[src/rtl/pipe_stall_ctrl.sv]
// Pipeline stall/flush sequencer for the 5-stage Otter core.
// Optional performance counters are enabled by defining PIPE_PERF_CNT_EN.
//
// state    | meaning
// RUN      | pipeline advancing; resolves load-use / control hazards
// MEM_WAIT | data memory access outstanding; pipeline frozen
module pipe_stall_ctrl #(
    parameter int MEM_TIMEOUT = 16,
    parameter int CNT_W       = 32
) (
    input  logic             CLK,
    input  logic             RST_N,
    input  logic             load_use_haz,
    input  logic             control_haz,
    input  logic             dmem_req,
    input  logic             dmem_ready,
    output logic             pc_we,
    output logic             if_de_we,
    output logic             de_ex_we,
    output logic             ex_mem_we,
    output logic             mem_wb_we,
    output logic             if_de_flush,
    output logic             de_ex_flush,
    output logic             mem_err,
    output logic [CNT_W-1:0] stall_cnt,
    output logic [CNT_W-1:0] flush_cnt
);

    localparam int WAIT_W = $clog2(MEM_TIMEOUT + 1);
    localparam logic [WAIT_W-1:0] WAIT_MAX = WAIT_W'(MEM_TIMEOUT);
    localparam logic [WAIT_W-1:0] WAIT_ONE = WAIT_W'(1);

    typedef enum logic {
        RUN      = 1'b0,
        MEM_WAIT = 1'b1
    } state_t;

    state_t            r_state;
    logic [WAIT_W-1:0] r_wait_cnt;
    logic              r_pend_flush;
    logic              r_mem_err;

    state_t            w_state_nxt;
    logic [WAIT_W-1:0] w_wait_cnt_nxt;
    logic              w_pend_flush_nxt;
    logic              w_mem_err_nxt;
    logic              w_freeze;
    logic              w_ctrl_eff;

    always_comb begin
        w_state_nxt      = r_state;
        w_wait_cnt_nxt   = r_wait_cnt;
        w_pend_flush_nxt = r_pend_flush;
        w_mem_err_nxt    = r_mem_err;
        w_freeze         = 1'b0;
        w_ctrl_eff       = control_haz;

        case (r_state)
            RUN: begin
                if (dmem_req && !dmem_ready) begin
                    w_freeze         = 1'b1;
                    w_pend_flush_nxt = control_haz;
                    w_wait_cnt_nxt   = WAIT_ONE;
                    w_state_nxt      = MEM_WAIT;
                end
            end
            MEM_WAIT: begin
                // A timeout is handled exactly like a completion so the pipeline unblocks.
                if (dmem_ready || (r_wait_cnt == WAIT_MAX)) begin
                    w_ctrl_eff       = control_haz | r_pend_flush;
                    w_pend_flush_nxt = 1'b0;
                    w_wait_cnt_nxt   = '0;
                    w_state_nxt      = RUN;
                    if (!dmem_ready) begin
                        w_mem_err_nxt = 1'b1;
                    end
                end else begin
                    w_freeze         = 1'b1;
                    w_pend_flush_nxt = r_pend_flush | control_haz;
                    if (r_wait_cnt != WAIT_MAX) begin
                        w_wait_cnt_nxt = r_wait_cnt + WAIT_ONE;
                    end
                end
            end
            default: begin
                w_state_nxt = RUN;
            end
        endcase
    end

    always_comb begin
        pc_we       = 1'b1;
        if_de_we    = 1'b1;
        de_ex_we    = 1'b1;
        ex_mem_we   = 1'b1;
        mem_wb_we   = 1'b1;
        if_de_flush = 1'b0;
        de_ex_flush = 1'b0;

        if (!RST_N) begin
            pc_we       = 1'b0;
            if_de_we    = 1'b0;
            de_ex_we    = 1'b0;
            ex_mem_we   = 1'b0;
            mem_wb_we   = 1'b0;
            if_de_flush = 1'b1;
            de_ex_flush = 1'b1;
        end else if (w_freeze) begin
            pc_we     = 1'b0;
            if_de_we  = 1'b0;
            de_ex_we  = 1'b0;
            ex_mem_we = 1'b0;
            mem_wb_we = 1'b0;
        end else if (w_ctrl_eff) begin
            // Branch is older than the load-use pair, so it wins.
            if_de_flush = 1'b1;
            de_ex_flush = 1'b1;
        end else if (load_use_haz) begin
            pc_we       = 1'b0;
            if_de_we    = 1'b0;
            de_ex_flush = 1'b1;
        end
    end

    always_ff @(posedge CLK) begin
        if (!RST_N) begin
            r_state      <= RUN;
            r_wait_cnt   <= '0;
            r_pend_flush <= 1'b0;
            r_mem_err    <= 1'b0;
        end else begin
            r_state      <= w_state_nxt;
            r_wait_cnt   <= w_wait_cnt_nxt;
            r_pend_flush <= w_pend_flush_nxt;
            r_mem_err    <= w_mem_err_nxt;
        end
    end

    assign mem_err = r_mem_err;

`ifdef PIPE_PERF_CNT_EN
    logic [CNT_W-1:0] r_stall_cnt;
    logic [CNT_W-1:0] r_flush_cnt;

    always_ff @(posedge CLK) begin
        if (!RST_N) begin
            r_stall_cnt <= '0;
            r_flush_cnt <= '0;
        end else begin
            if (!pc_we) begin
                r_stall_cnt <= r_stall_cnt + CNT_W'(1);
            end
            if (if_de_flush) begin
                r_flush_cnt <= r_flush_cnt + CNT_W'(1);
            end
        end
    end

    assign stall_cnt = r_stall_cnt;
    assign flush_cnt = r_flush_cnt;
`else
    assign stall_cnt = '0;
    assign flush_cnt = '0;
`endif

endmodule

[config.mk]
export PLATFORM = asap7
export DESIGN_NAME = pipe_stall_ctrl
export DESIGN_NICKNAME = d
export VERILOG_FILES = /design/src/rtl/pipe_stall_ctrl.sv
export SDC_FILE = /design/constraint.sdc
export NUM_CORES = 1
export LEC_CHECK = 0
export ABC_CLOCK_PERIOD_IN_PS = 190
export BUFFER_PORTS_ARGS = -buffer_cell BUFx2_ASAP7_75t_R
export CAP_MARGIN = 20
export CORE_UTILIZATION = 42
export CORNER = BC
export DETAILED_ROUTE_END_ITERATION = 12
export PLACE_DENSITY = 0.86
export SYNTH_ARGS = -nofsm -noshare
export SYNTH_HDL_FRONTEND = slang
export SYNTH_SLANG_ARGS = --single-unit
[constraint.sdc]
# times in ps, capacitances in fF
create_clock -name CLK -period 190 [get_ports CLK]
set_input_delay 19 -clock CLK [delete_from_list [all_inputs] [get_ports CLK]]
set_output_delay 19 -clock CLK [all_outputs]
set_load 1 [all_outputs]
Word-level counts from Yosys, hierarchy flattened
Index checks and enable logic that the tools add are counted.
{"block": "classes", "add_sub_neg": 1, "n_mul": 0, "div_mod_pow": 0, "magnitude_cmp": 0, "eq_ne": 4, "n_shift": 0, "mux": 25, "bitwise": 3, "reduce_logical": 5}
{"operator": "1-bit two-way mux", "count": 19}
{"operator": "5-bit two-way mux", "count": 3}
{"operator": "5-bit case mux with 2 select lines", "count": 1}
{"operator": "5-bit by 1-bit adder with 5-bit output, second input constant", "count": 1}
{"operator": "5-bit equality test, second input constant", "count": 1}
{"operator": "5-bit inequality test, second input constant", "count": 1}
{"operator": "1-bit case mux with 2 select lines", "count": 2}
{"operator": "3-bit by 1-bit inequality test with 1-bit output, second input constant", "count": 1}
{"operator": "3-bit AND reduction", "count": 1}
{"operator": "2-bit inequality test, second input constant", "count": 1}
{"operator": "1-bit NOT", "count": 2}
{"operator": "2-bit AND reduction", "count": 1}
{"operator": "1-bit logical AND", "count": 1}
{"operator": "1-bit logical NOT", "count": 1}
{"operator": "1-bit logical OR", "count": 1}
{"operator": "1-bit OR", "count": 1}
{"block": "totals", "regBits": 8, "latchBits": 0, "mem_bits_rw": 0, "rom_bits": 0, "output_inout_bits": 72, "wordCells": 42, "mem_count": 0}

Longest topological paths before layout
Gate-level depths: netlist of the first run.
{"block": "logic_depth", "ltp_word": 7, "ltp_mapped": 6}

Worst setup path before layout of the first run
No wires, ideal clock.
{"block": "synth_timing", "path_type": "register -> output", "from": "register r_wait_cnt[0]", "to": "output pc_we", "arrival_time_ps": 147.8, "path_slack_ps": 23.2, "stages_incl_launch_ff": 7, "n_path_buf": 2, "cell_sequence": "DFFHQNx1 > BUFx6f > AND4x1 > AOI21x1 > OR3x1 > AOI221x1 > BUFx2"}
{"block": "synth_between", "elab_chain_cells": 7, "word_cells_on_any_way": 9, "classes_between": "eq/ne (1); mux (7); reduce/logical (1)"}
{"element": "start, declared", "line_no": "39", "rtl": "logic [WAIT_W-1:0] r_wait_cnt;"}
{"element": "start signal, assigned", "line_no": "133", "rtl": "r_wait_cnt <= w_wait_cnt_nxt;"}
{"element": "5-bit equality test (*)", "line_no": "69", "rtl": "if (dmem_ready || (r_wait_cnt == WAIT_MAX)) begin"}
{"element": "1-bit logical OR (*)", "line_no": "69"}
{"element": "1-bit two-way mux", "line_no": "69"}
{"element": "1-bit two-way mux", "line_no": "58", "rtl": "case (r_state)"}
{"element": "1-bit two-way mux"}
{"element": "1-bit two-way mux (*) (2 in series)"}
{"element": "end, declared", "line_no": "17", "rtl": "output logic pc_we,"}
Mark *: on every way between the ends. The rest lies on a longest branch, timed or not.

Final worst setup path of the first run
{"block": "layout_timing", "from": "register r_wait_cnt[2]", "to": "output de_ex_flush"}
{"block": "layout_between", "elab_chain_cells": 7, "word_cells_on_any_way": 9, "classes_between": "eq/ne (1); mux (7); reduce/logical (1)"}
{"element": "5-bit equality test (*)", "line_no": "69"}
{"element": "1-bit logical OR (*)", "line_no": "69"}
{"element": "1-bit two-way mux", "line_no": "69"}
{"element": "1-bit two-way mux", "line_no": "58"}
{"element": "1-bit two-way mux", "line_no": "114", "rtl": "end else if (w_ctrl_eff) begin"}
{"element": "1-bit two-way mux (*)", "line_no": "108", "rtl": "end else if (w_freeze) begin"}
{"element": "1-bit two-way mux (*)", "line_no": "100", "rtl": "if (!RST_N) begin"}
{"element": "end, declared", "line_no": "23", "rtl": "output logic de_ex_flush,"}
Marks and branches as above.

==> flow_summary.json, run 1 <==
{
  "status": "finished, final reports clean",
  "ir_worst_vdd_uv": 4130,
  "fin_ws_ps": 1.49,
  "hold_viol": 0,
  "ios": 78,
  "cts_max_path_buffers": 2,
  "grt_start_max_net_pins": 10,
  "drive_gt1_share_pct": 26.0,
  "dp_slack_ps": 25.6,
  "clk_root_buffer_cell": "BUFx2",
  "hold_class": "input pin to register",
  "crit_path_start": "r_wait_cnt[2]$_SDFFE_PN0P_",
  "p_seq_share_pct": 41.9,
  "synth_area_um2": 13.2,
  "crit_slowest_cell": "DFFHQNx1",
  "end_kind": "output port",
  "timing.rr.start": "r_state$_SDFF_PN0_",
  "dpl.hpwl_um": 206,
  "die_x_um": 7.61,
  "worstPathMaxFanout": 3,
  "grt_use_total_pct": 4.67,
  "nets": 158,
  "vias": 885,
  "fill_cells": 192,
  "intPower_mw": 0.110,
  "cts_made_buffers": 3,
  "drt_iter0_drc": 14,
  "avgViaCountPerCell": 4.66,
  "worstPathArrival_ps": 170,
  "worstHoldStart": "RST_N",
  "grt_pass1_vias": 907,
  "final_area_um2": 13.4,
  "comb_power_share_pct": 32.7,
  "antenna_left": 0,
  "max_stage_delay_ps": 40,
  "p_leak_nw": 6.54,
  "fin_crit_sh_pct": 99.2,
  "synth_cell_types": 26,
  "tightest_slew_ps": 41.3,
  "setup_violations": 0,
  "worstPathRequired_ps": 171,
  "postLayoutCoreUtil_pct": 44.7,
  "start_util_pct": 44.0,
  "fin_skew_ps": 1.12,
  "synth_flop_cell": "DFFHQNx1",
  "clock_sinks": 8,
  "wirelength_um": 231,
  "rsz0062_at_grt": "true",
  "crit_path_start_kind": "register",
  "critPathKind": "register to output port",
  "final.min_clock_period_ps": 189,
  "ys_seq_elements": 8,
  "achievable-frequency_mhz": 5300,
  "htree_levels": 1,
  "clkPwrFrac_pct": 25.4,
  "tritoncts": "built",
  "synth_top_area_share_pct": 37.5,
  "syn_area_per_cell_um2": 0.0972,
  "grt_pass1_wl_um": 348,
  "p_sw_mw": 0.0564,
  "p_per_area_nw_per_um2": 12400,
  "antenna_cells": 0,
  "areaGrowthSynthToFinish_pct": 1.54,
  "path_cells": "AND4x1 -> AND3x1 -> AO221x1 -> AO221x2 -> BUFx3",
  "gp_congestion": 0.461,
  "clk_pin_slew_worst_paths_ps": 11,
  "swShare_pct": 34.0,
  "synthTopCellsByArea": "BUFx2, DFFHQNx1, BUFx6f",
  "ys_warn_count": 1,
  "grt_overflow_total": 0,
  "drc": 0,
  "row_count": 20,
  "die_y_um": 7.61,
  "dieArea_um2": 57.9,
  "synthArstFlopShare_pct": 0,
  "ctsHoldBuffers": 0,
  "wl_per_cell_um": 1.22,
  "coreArea_um2": 30.0,
  "clock_latency_ps": 27,
  "maxCapViolations": 0,
  "dr.pass1.iters": 2,
  "io_buffer_count": 13,
  "dpl-instance-area_um2": 12.9,
  "drv_slew": 0,
  "yosys.area.top_type": "BUFx2",
  "yosysSeqAreaShare_pct": 17.6,
  "synthCells": 136,
  "slew-limit-headroom_pct": 87.1
}
## cells in the mapped netlist (2+ instances only)
library cell and n:
AND3x1 6, NAND2x1 2, DFFHQNx1 8, OA21x2 5, OA211x2 2, OR2x2 2, AO21x1 3, BUFx6f 4
OR3x1 3, AOI21x1 4, INVx1 9, AND2x2 2, BUFx2 68, OAI21x1 2, NOR2x1 3, AND4x1 3
## worst paths after layout
check / slack [ps] / endpoint / cells past startpoint
worst max-delay path: 1 / de_ex_flush / 5
worst min-delay path: 10 / r_wait_cnt[0]$_SDFFE_PN0P_ / 2
worst max register to register: 26 / r_wait_cnt[3]$_SDFFE_PN0P_ / 5
worst min register to register: 47 / mem_err$_SDFFE_PN0P_ / 2
## metrics by stage
step                      power (mW)  setup TNS [ps]  hold slack (ps)  std cells
after floorplan                0.146               0             35.6        199
after global placement         0.122               0             40.3        184
after detailed placement       0.123               0             40.2        184
after CTS                      0.165               0             9.55        189
after global routing           0.173           -9.66             9.46        190
final                          0.166               0             10.5        190
## logic make-up after synthesis
family          count (synthesis)  synth area share [%]
buf+inv                        81                  44.9
other cells                     1                 0.331
compound gates                 20                  17.6
simple gates                   26                  19.5
flops                           8                  17.6
## repair_timing
item                       4_1_cts  5_1_grt
setup endpoints to repair        3        3
pin swaps                        1        2
resized for setup                2        1
setup buffers                    2        1
## state kept, by name (all words and copies together), names as in the netlist
register	cells
r_state	1
r_wait_cnt	5
r_pend_flush	1
mem_err	1
## power by group through the flow
stage | clock, mW | combinational, mW | sequential, mW
6_report | 0.0421 | 0.0543 | 0.0696
5_1_grt | 0.0456 | 0.0576 | 0.0698
4_1_cts | 0.0430 | 0.0523 | 0.0697
3_5_place_dp | 0 | 0.0517 | 0.0712
3_3_place_gp | 0 | 0.0513 | 0.0712
2_1_floorplan | 0 | 0.0753 | 0.0703
## metal layers
metal / wire [um] / GRT usage, % / vias up
M1: - / - / 341
M2: 65 / 7.81 / 407
M3: 81 / 6.41 / 99
M4: 53 / 4.95 / 38
M5: 31 / 4.91 / 0
M6: 0 / 0 / 0
M7: 0 / 0 / -
## worst max-delay path, delay by kind of cell, from the launching register on
| kind | cells | cell delay (ps) |
|---|---|---|
| buffers and inverters | 1 | 12 |
| AO/OA/AOI/OAI | 2 | 40 |
| flip-flops | 1 | 40 |
| AND/OR/NAND/NOR | 2 | 49 |
## final cells by class
| cell class | instances | area [um2] | share of cell area (%) |
|---|---|---|---|
| inverters | 9 | 0.408 | 3.04 |
| flip-flops and latches | 8 | 2.35 | 17.5 |
| clock buffers | 3 | 0.219 | 1.63 |
| tie cells | 64 | 2.80 | 20.8 |
| well taps | 40 | 1.17 | 8.69 |
| repair buffers | 20 | 1.57 | 11.7 |
| multi-input cells | 46 | 4.91 | 36.6 |
## cells in the final DEF (no fill, tap or decap), types with 2 or more instances in the layout
master / Yosys / routed
AND2x2: 2 / 2
AND3x1: 6 / 6
AND4x1: 3 / 3
AO21x1: 3 / 3
AOI21x1: 4 / 4
BUFx2: 68 / 15
BUFx3: 0 / 8
DFFHQNx1: 8 / 7
INVx1: 9 / 8
NAND2x1: 2 / 2
NOR2x1: 3 / 3
OA211x2: 2 / 2
OA21x2: 5 / 5
OAI21x1: 2 / 2
OR2x2: 2 / 2
OR3x1: 3 / 3
TIELOx1: 1 / 64
Power figures use the tool's default switching activity.
==> run 2, diff against run 1 <==
--- a/config.mk
+++ b/config.mk
@@ -10,6 +10,7 @@
 export CAP_MARGIN = 20
 export CORE_UTILIZATION = 42
 export CORNER = BC
+export CTS_BUF_LIST = BUFx16f_ASAP7_75t_R
 export DETAILED_ROUTE_END_ITERATION = 12
 export PLACE_DENSITY = 0.86
 export SYNTH_ARGS = -nofsm -noshare
==> run 2 against run 1 <==
Via count up 0.79%. Worst setup slack gained 1.5 ps. Routed wire length rose by 2.6%. First-iteration DRC count is 50% lower. Maximum frequency increased by 0.80%. Global-route usage increased by 0.11 points. Sequential power increased by 1%. Sequential share of layout area fell by 0.80 points. Cell count down 0.53%. Non-clock buffer count is 1 lower. Clock-buffer cell count unchanged. Clock power grew to 4.2 times the previous value. Largest power group is now the clock network.
==> flow_summary.json, run 2 (synthesized netlist as in run 1, its figures left out) <==
{
  "end_kind": "output port",
  "seq_area_um2": 2.35,
  "grt_overflow_total": 0,
  "largest_reg_flops": 5,
  "r2r_slack_ps": 23,
  "mostFrequentLayoutCells": "TIELOx1, BUFx2, INVx1",
  "areaGrowthSynthToFinish_pct": 6.40,
  "hold_depth": 2,
  "dr.pass1.iters": 2,
  "antenna_left": 0,
  "gp_congestion": 0.461,
  "worstHoldStart": "RST_N",
  "ios": 78,
  "start_util_pct": 44.0,
  "die_y_um": 7.61,
  "r2r-end": "r_wait_cnt[3]$_SDFFE_PN0P_",
  "clock_sinks": 8,
  "grt_use_total_pct": 4.78,
  "dieArea_um2": 57.9,
  "worstPathArrival_ps": 168,
  "grt_start_max_net_pins": 10,
  "coreArea_um2": 30.0,
  "drc": 0,
  "status": "finished, final reports clean",
  "holdWs_ps": 12.5,
  "worstPathRequired_ps": 171,
  "tritoncts": "built",
  "whs_endpoint": "r_wait_cnt[0]$_SDFFE_PN0P_",
  "rr_worst_depth": 5,
  "drive_gt1_share_pct": 25.5,
  "totalPowerFinal_mw": 0.302,
  "p_leak_nw": 7.30,
  "die_x_um": 7.61,
  "timing.rr.start": "r_state$_SDFF_PN0_",
  "grt_pass1_vias": 901,
  "crit_path_start_kind": "register",
  "p_per_area_nw_per_um2": 21400,
  "dp_slack_ps": 25.6,
  "fin_crit_sh_pct": 98.4,
  "multiInputGateArea_um2": 4.91,
  "vias": 892,
  "drt_iter0_drc": 7,
  "hold_viol": 0,
  "wl_per_cell_um": 1.25,
  "fin_skew_ps": 0.867,
  "avgViaCountPerCell": 4.72,
  "cts_made_buffers": 3,
  "largest_register": "r_wait_cnt",
  "drv_slew": 0,
  "worstPathMaxFanout": 6,
  "postLayoutCoreUtil_pct": 46.8,
  "dpl.hpwl_um": 206,
  "row_count": 20,
  "ir_worst_vdd_uv": 9820,
  "antenna_cells": 0,
  "maxCapViolations": 0,
  "cts_max_path_buffers": 2,
  "dpl.cell_count": 184,
  "setup_violations": 0,
  "critPathKind": "register to output port",
  "final_cell_count_no_fill": 189,
  "clk_pin_slew_worst_paths_ps": 6,
  "clk_root_buffer_cell": "BUFx16f",
  "htree_levels": 1,
  "final_common_cell": "TIELOx1",
  "nets": 157,
  "io_buffer_count": 13,
  "fill_cells": 186,
  "wirelength_um": 237,
  "achievable-frequency_mhz": 5350,
  "fin_ws_ps": 2.97,
  "final.min_clock_period_ps": 187,
  "hold_class": "input pin to register",
  "clock_latency_ps": 27,
  "slew-limit-headroom_pct": 87.2,
  "grt_pass1_wl_um": 353,
  "tightest_slew_ps": 40.8
}
-- run 2: cell types whose count changed in the layout (fill, tap and decap cells not counted), sizes merged --
cell,change
BUF,-1
-- run 2: worst max-delay path, stage by stage, from the launching register on --
cell,delay [ps]
DFFHQNx2,50
OR2x6,23
AO21x1,18
AND2x2,14
AO221x2,22
BUFx2,14
-- run 2: final cells by class --
class	instances	area share [%]
Tap cell	40	8.29
Clock buffer	3	6.84
Tie cell	64	19.9
Inverter	9	2.90
Timing Repair Buffer	19	10.5
Sequential cell	8	16.7
Multi-Input combinational cell	46	34.9
-- run 2: worst max-delay path by stage --
stage,start,end,slack [ps],cells past startpoint
detailed placement,r_state$_SDFF_PN0_,de_ex_flush,26,5
CTS,r_state$_SDFF_PN0_,de_ex_flush,0.8,5
floorplan,r_wait_cnt[0]$_SDFFE_PN0P_,pc_we,23,6
global placement,r_state$_SDFF_PN0_,de_ex_flush,26,5
global route,r_state$_SDFF_PN0_,de_ex_flush,-0.2,5
finish,r_state$_SDFF_PN0_,de_ex_flush,3,5
-- run 2: power breakdown --
group          leakage [nW]  internal [mW]  switching (mW)
Clock                 0.978          0.143          0.0344
Sequential             1.35         0.0680         0.00250
Combinational          4.97         0.0207          0.0327
Total                  7.30          0.232          0.0697
-- run 2: metal layers --
metal	wire length (um)	share of wire [%]	global-route usage, %
M7	0	0	0
M6	0	0	0
M5	32	14	5.12
M4	55	23	4.66
M3	85	36	6.68
M2	63	27	8.13
-- run 2: what timing repair did --
action | 4_1_cts | 5_1_grt
pin swaps | 1 | 1
endpoints found under the setup margin | 3 | 1
setup buffers | 1 | 1
resized for setup | 1 | 1
hold buffers | 0 | 0
cloned | 0 | 0
-- run 2: metrics by stage --
step / TNS (ps) / cell area, um2
3_5_place_dp: 0 / 12.9
6_report: 0 / 14.1
5_1_grt: -0.229 / 14.1
4_1_cts: 0 / 14.0
2_1_floorplan: 0 / 16.0
3_3_place_gp: 0 / 12.9
==> run 3, diff against run 2 <==
==> constraint.sdc (replaced) <==
# times in ps, capacitances in fF
create_clock -name CLK -period 190 [get_ports CLK]
set_input_delay 19 -clock CLK [delete_from_list [all_inputs] [get_ports CLK]]
set_output_delay 19 -clock CLK [all_outputs]
set_load 10 [all_outputs]
==> run 3 against run 2 <==
The flow now finishes with violations (negative setup slack). Sequential cell count unchanged. Cell count increased by 1.6%. Clock power about the same. Worst setup slack got worse by 5.8 ps. Design area increased by 2.8%. Routed wire length increased by 0.42%. Global-route usage increased by 0.15 points. Sequential power about the same. Sequential share of layout area decreased by 0.45 points.
==> flow_summary.json, run 3 (synthesized netlist as in run 1, its figures left out) <==
{
  "status": "complete, but fails checks",
  "violations": "negative setup slack",
  "dpl.hpwl_um": 201,
  "die_y_um": 7.61,
  "coreArea_um2": 30.0,
  "dpl-instance-area_um2": 12.9,
  "start_util_pct": 44.0,
  "cts_made_buffers": 3,
  "p_leak_nw": 7.79,
  "setup_violations": 3,
  "largest_reg_flops": 5,
  "slew-limit-headroom_pct": 86.8,
  "final.min_clock_period_ps": 193,
  "nets": 160,
  "fin_skew_ps": 0.657,
  "areaGrowthSynthToFinish_pct": 9.37,
  "grt_use_m3_pct": 6.41,
  "wl_per_cell_um": 1.24,
  "largest_register": "r_wait_cnt",
  "clk_pin_slew_worst_paths_ps": 6,
  "ir_worst_vdd_uv": 13300,
  "gp_congestion": 0.468,
  "grt_pass1_wl_um": 368,
  "die_x_um": 7.61,
  "io_buffer_count": 13,
  "critPathKind": "register to output port",
  "tightest_slew_ps": 42.3,
  "dr.pass1.iters": 3,
  "clock_latency_ps": 27,
  "grt_pass1_vias": 922,
  "row_count": 20,
  "grt_overflow_total": 0,
  "grt.m4_usage_pct": 5.51,
  "fin_crit_sh_pct": 102,
  "clock_sinks": 8,
  "p_per_area_nw_per_um2": 28500,
  "cts_max_path_buffers": 2,
  "fin_ws_ps": -2.86,
  "maxCapViolations": 0,
  "hold_viol": 0,
  "htree_levels": 1,
  "drv_slew": 0,
  "dieArea_um2": 57.9,
  "drive_gt1_share_pct": 27.6,
  "grt_start_max_net_pins": 10,
  "achievable-frequency_mhz": 5190,
  "final_area_um2": 14.5,
  "ctsHoldBuffers": 0,
  "wirelength_um": 238,
  "holdWs_ps": 11.7,
  "drc": 0,
  "antenna_left": 0,
  "use_m2_pct": 8.44,
  "end_kind": "output port",
  "rsz0062_at_grt": "true",
  "drt_iter0_drc": 31,
  "vias": 864,
  "hold_class": "input pin to register",
  "worstPathArrival_ps": 174,
  "ios": 78,
  "mostFrequentLayoutCells": "TIELOx1, BUFx3, BUFx2",
  "avgViaCountPerCell": 4.50,
  "crit_path_start_kind": "register",
  "antenna_cells": 0,
  "clk_root_buffer_cell": "BUFx16f",
  "grt_use_total_pct": 4.93,
  "worstPathMaxFanout": 5,
  "tritoncts": "built",
  "busiest_layer": "M2",
  "final_common_cell": "TIELOx1",
  "worstPathRequired_ps": 171
}
[run 3: changes by cell type in the layout (fill, tap and decap cells not counted), sizes merged]
cell | before | now
BUF | 22 | 25
[run 3: repair_timing]
item,in CTS,in global routing
pin swaps,2,2
setup buffers,3,2
gates resized for setup,8,0
endpoints found under the setup margin,4,3
endpoints found under the hold margin,0,0
[run 3: area by class of cell]
| cell class | count | area (um2) |
|---|---|---|
| fillers | 190 | 15.6 |
| well taps | 40 | 1.17 |
| repair buffers | 22 | 1.85 |
| inverters | 9 | 0.408 |
| clock buffers | 3 | 0.962 |
| flip-flops and latches | 8 | 2.35 |
| multi-input cells | 46 | 4.93 |
| tie cells | 64 | 2.80 |
[run 3: worst paths after layout]
check / cells past startpoint / start / end / slack [ps]
max: 5 / r_state$_SDFF_PN0_ / de_ex_flush / -3
min: 2 / RST_N / r_wait_cnt[0]$_SDFFE_PN0P_ / 12
max reg2reg: 4 / r_state$_SDFF_PN0_ / r_wait_cnt[3]$_SDFFE_PN0P_ / 38
min reg2reg: 2 / mem_err$_SDFFE_PN0P_ / mem_err$_SDFFE_PN0P_ / 46
[run 3: power by group]
part / switching (mW) / internal [mW]
registers: 0.00244 / 0.0680
logic: 0.140 / 0.0243
clock network: 0.0343 / 0.143
[run 3: per-stage QoR]
stage | total power, mW | setup slack [ps] | utilization [%] | cells | setup TNS [ps]
after floorplan | 0.255 | -28.2 | - | 199 | -28.2
after global placement | 0.229 | 14.1 | 43.0 | 184 | 0
after detailed placement | 0.230 | 13.1 | 43.0 | 184 | 0
after CTS | 0.412 | -3.75 | 47.6 | 190 | -10.8
after global routing | 0.421 | -7.32 | 48.2 | 192 | -21.0
final | 0.412 | -2.86 | 48.2 | 192 | -7.92
[run 3: routing by layer]
layer | wire [um] | up-vias
M1 | - | 345
M2 | 67 | 391
M3 | 80 | 91
M4 | 58 | 37
M5 | 31 | 0
M6 | 0 | 0
M7 | 0 | -
[run 3: critical path, cell delays in order, from the launching register on]
cell	delay, ps
DFFHQNx2	49
OR2x6	24
AO21x1	18
AND2x2	14
AO221x2	23
BUFx6f	17
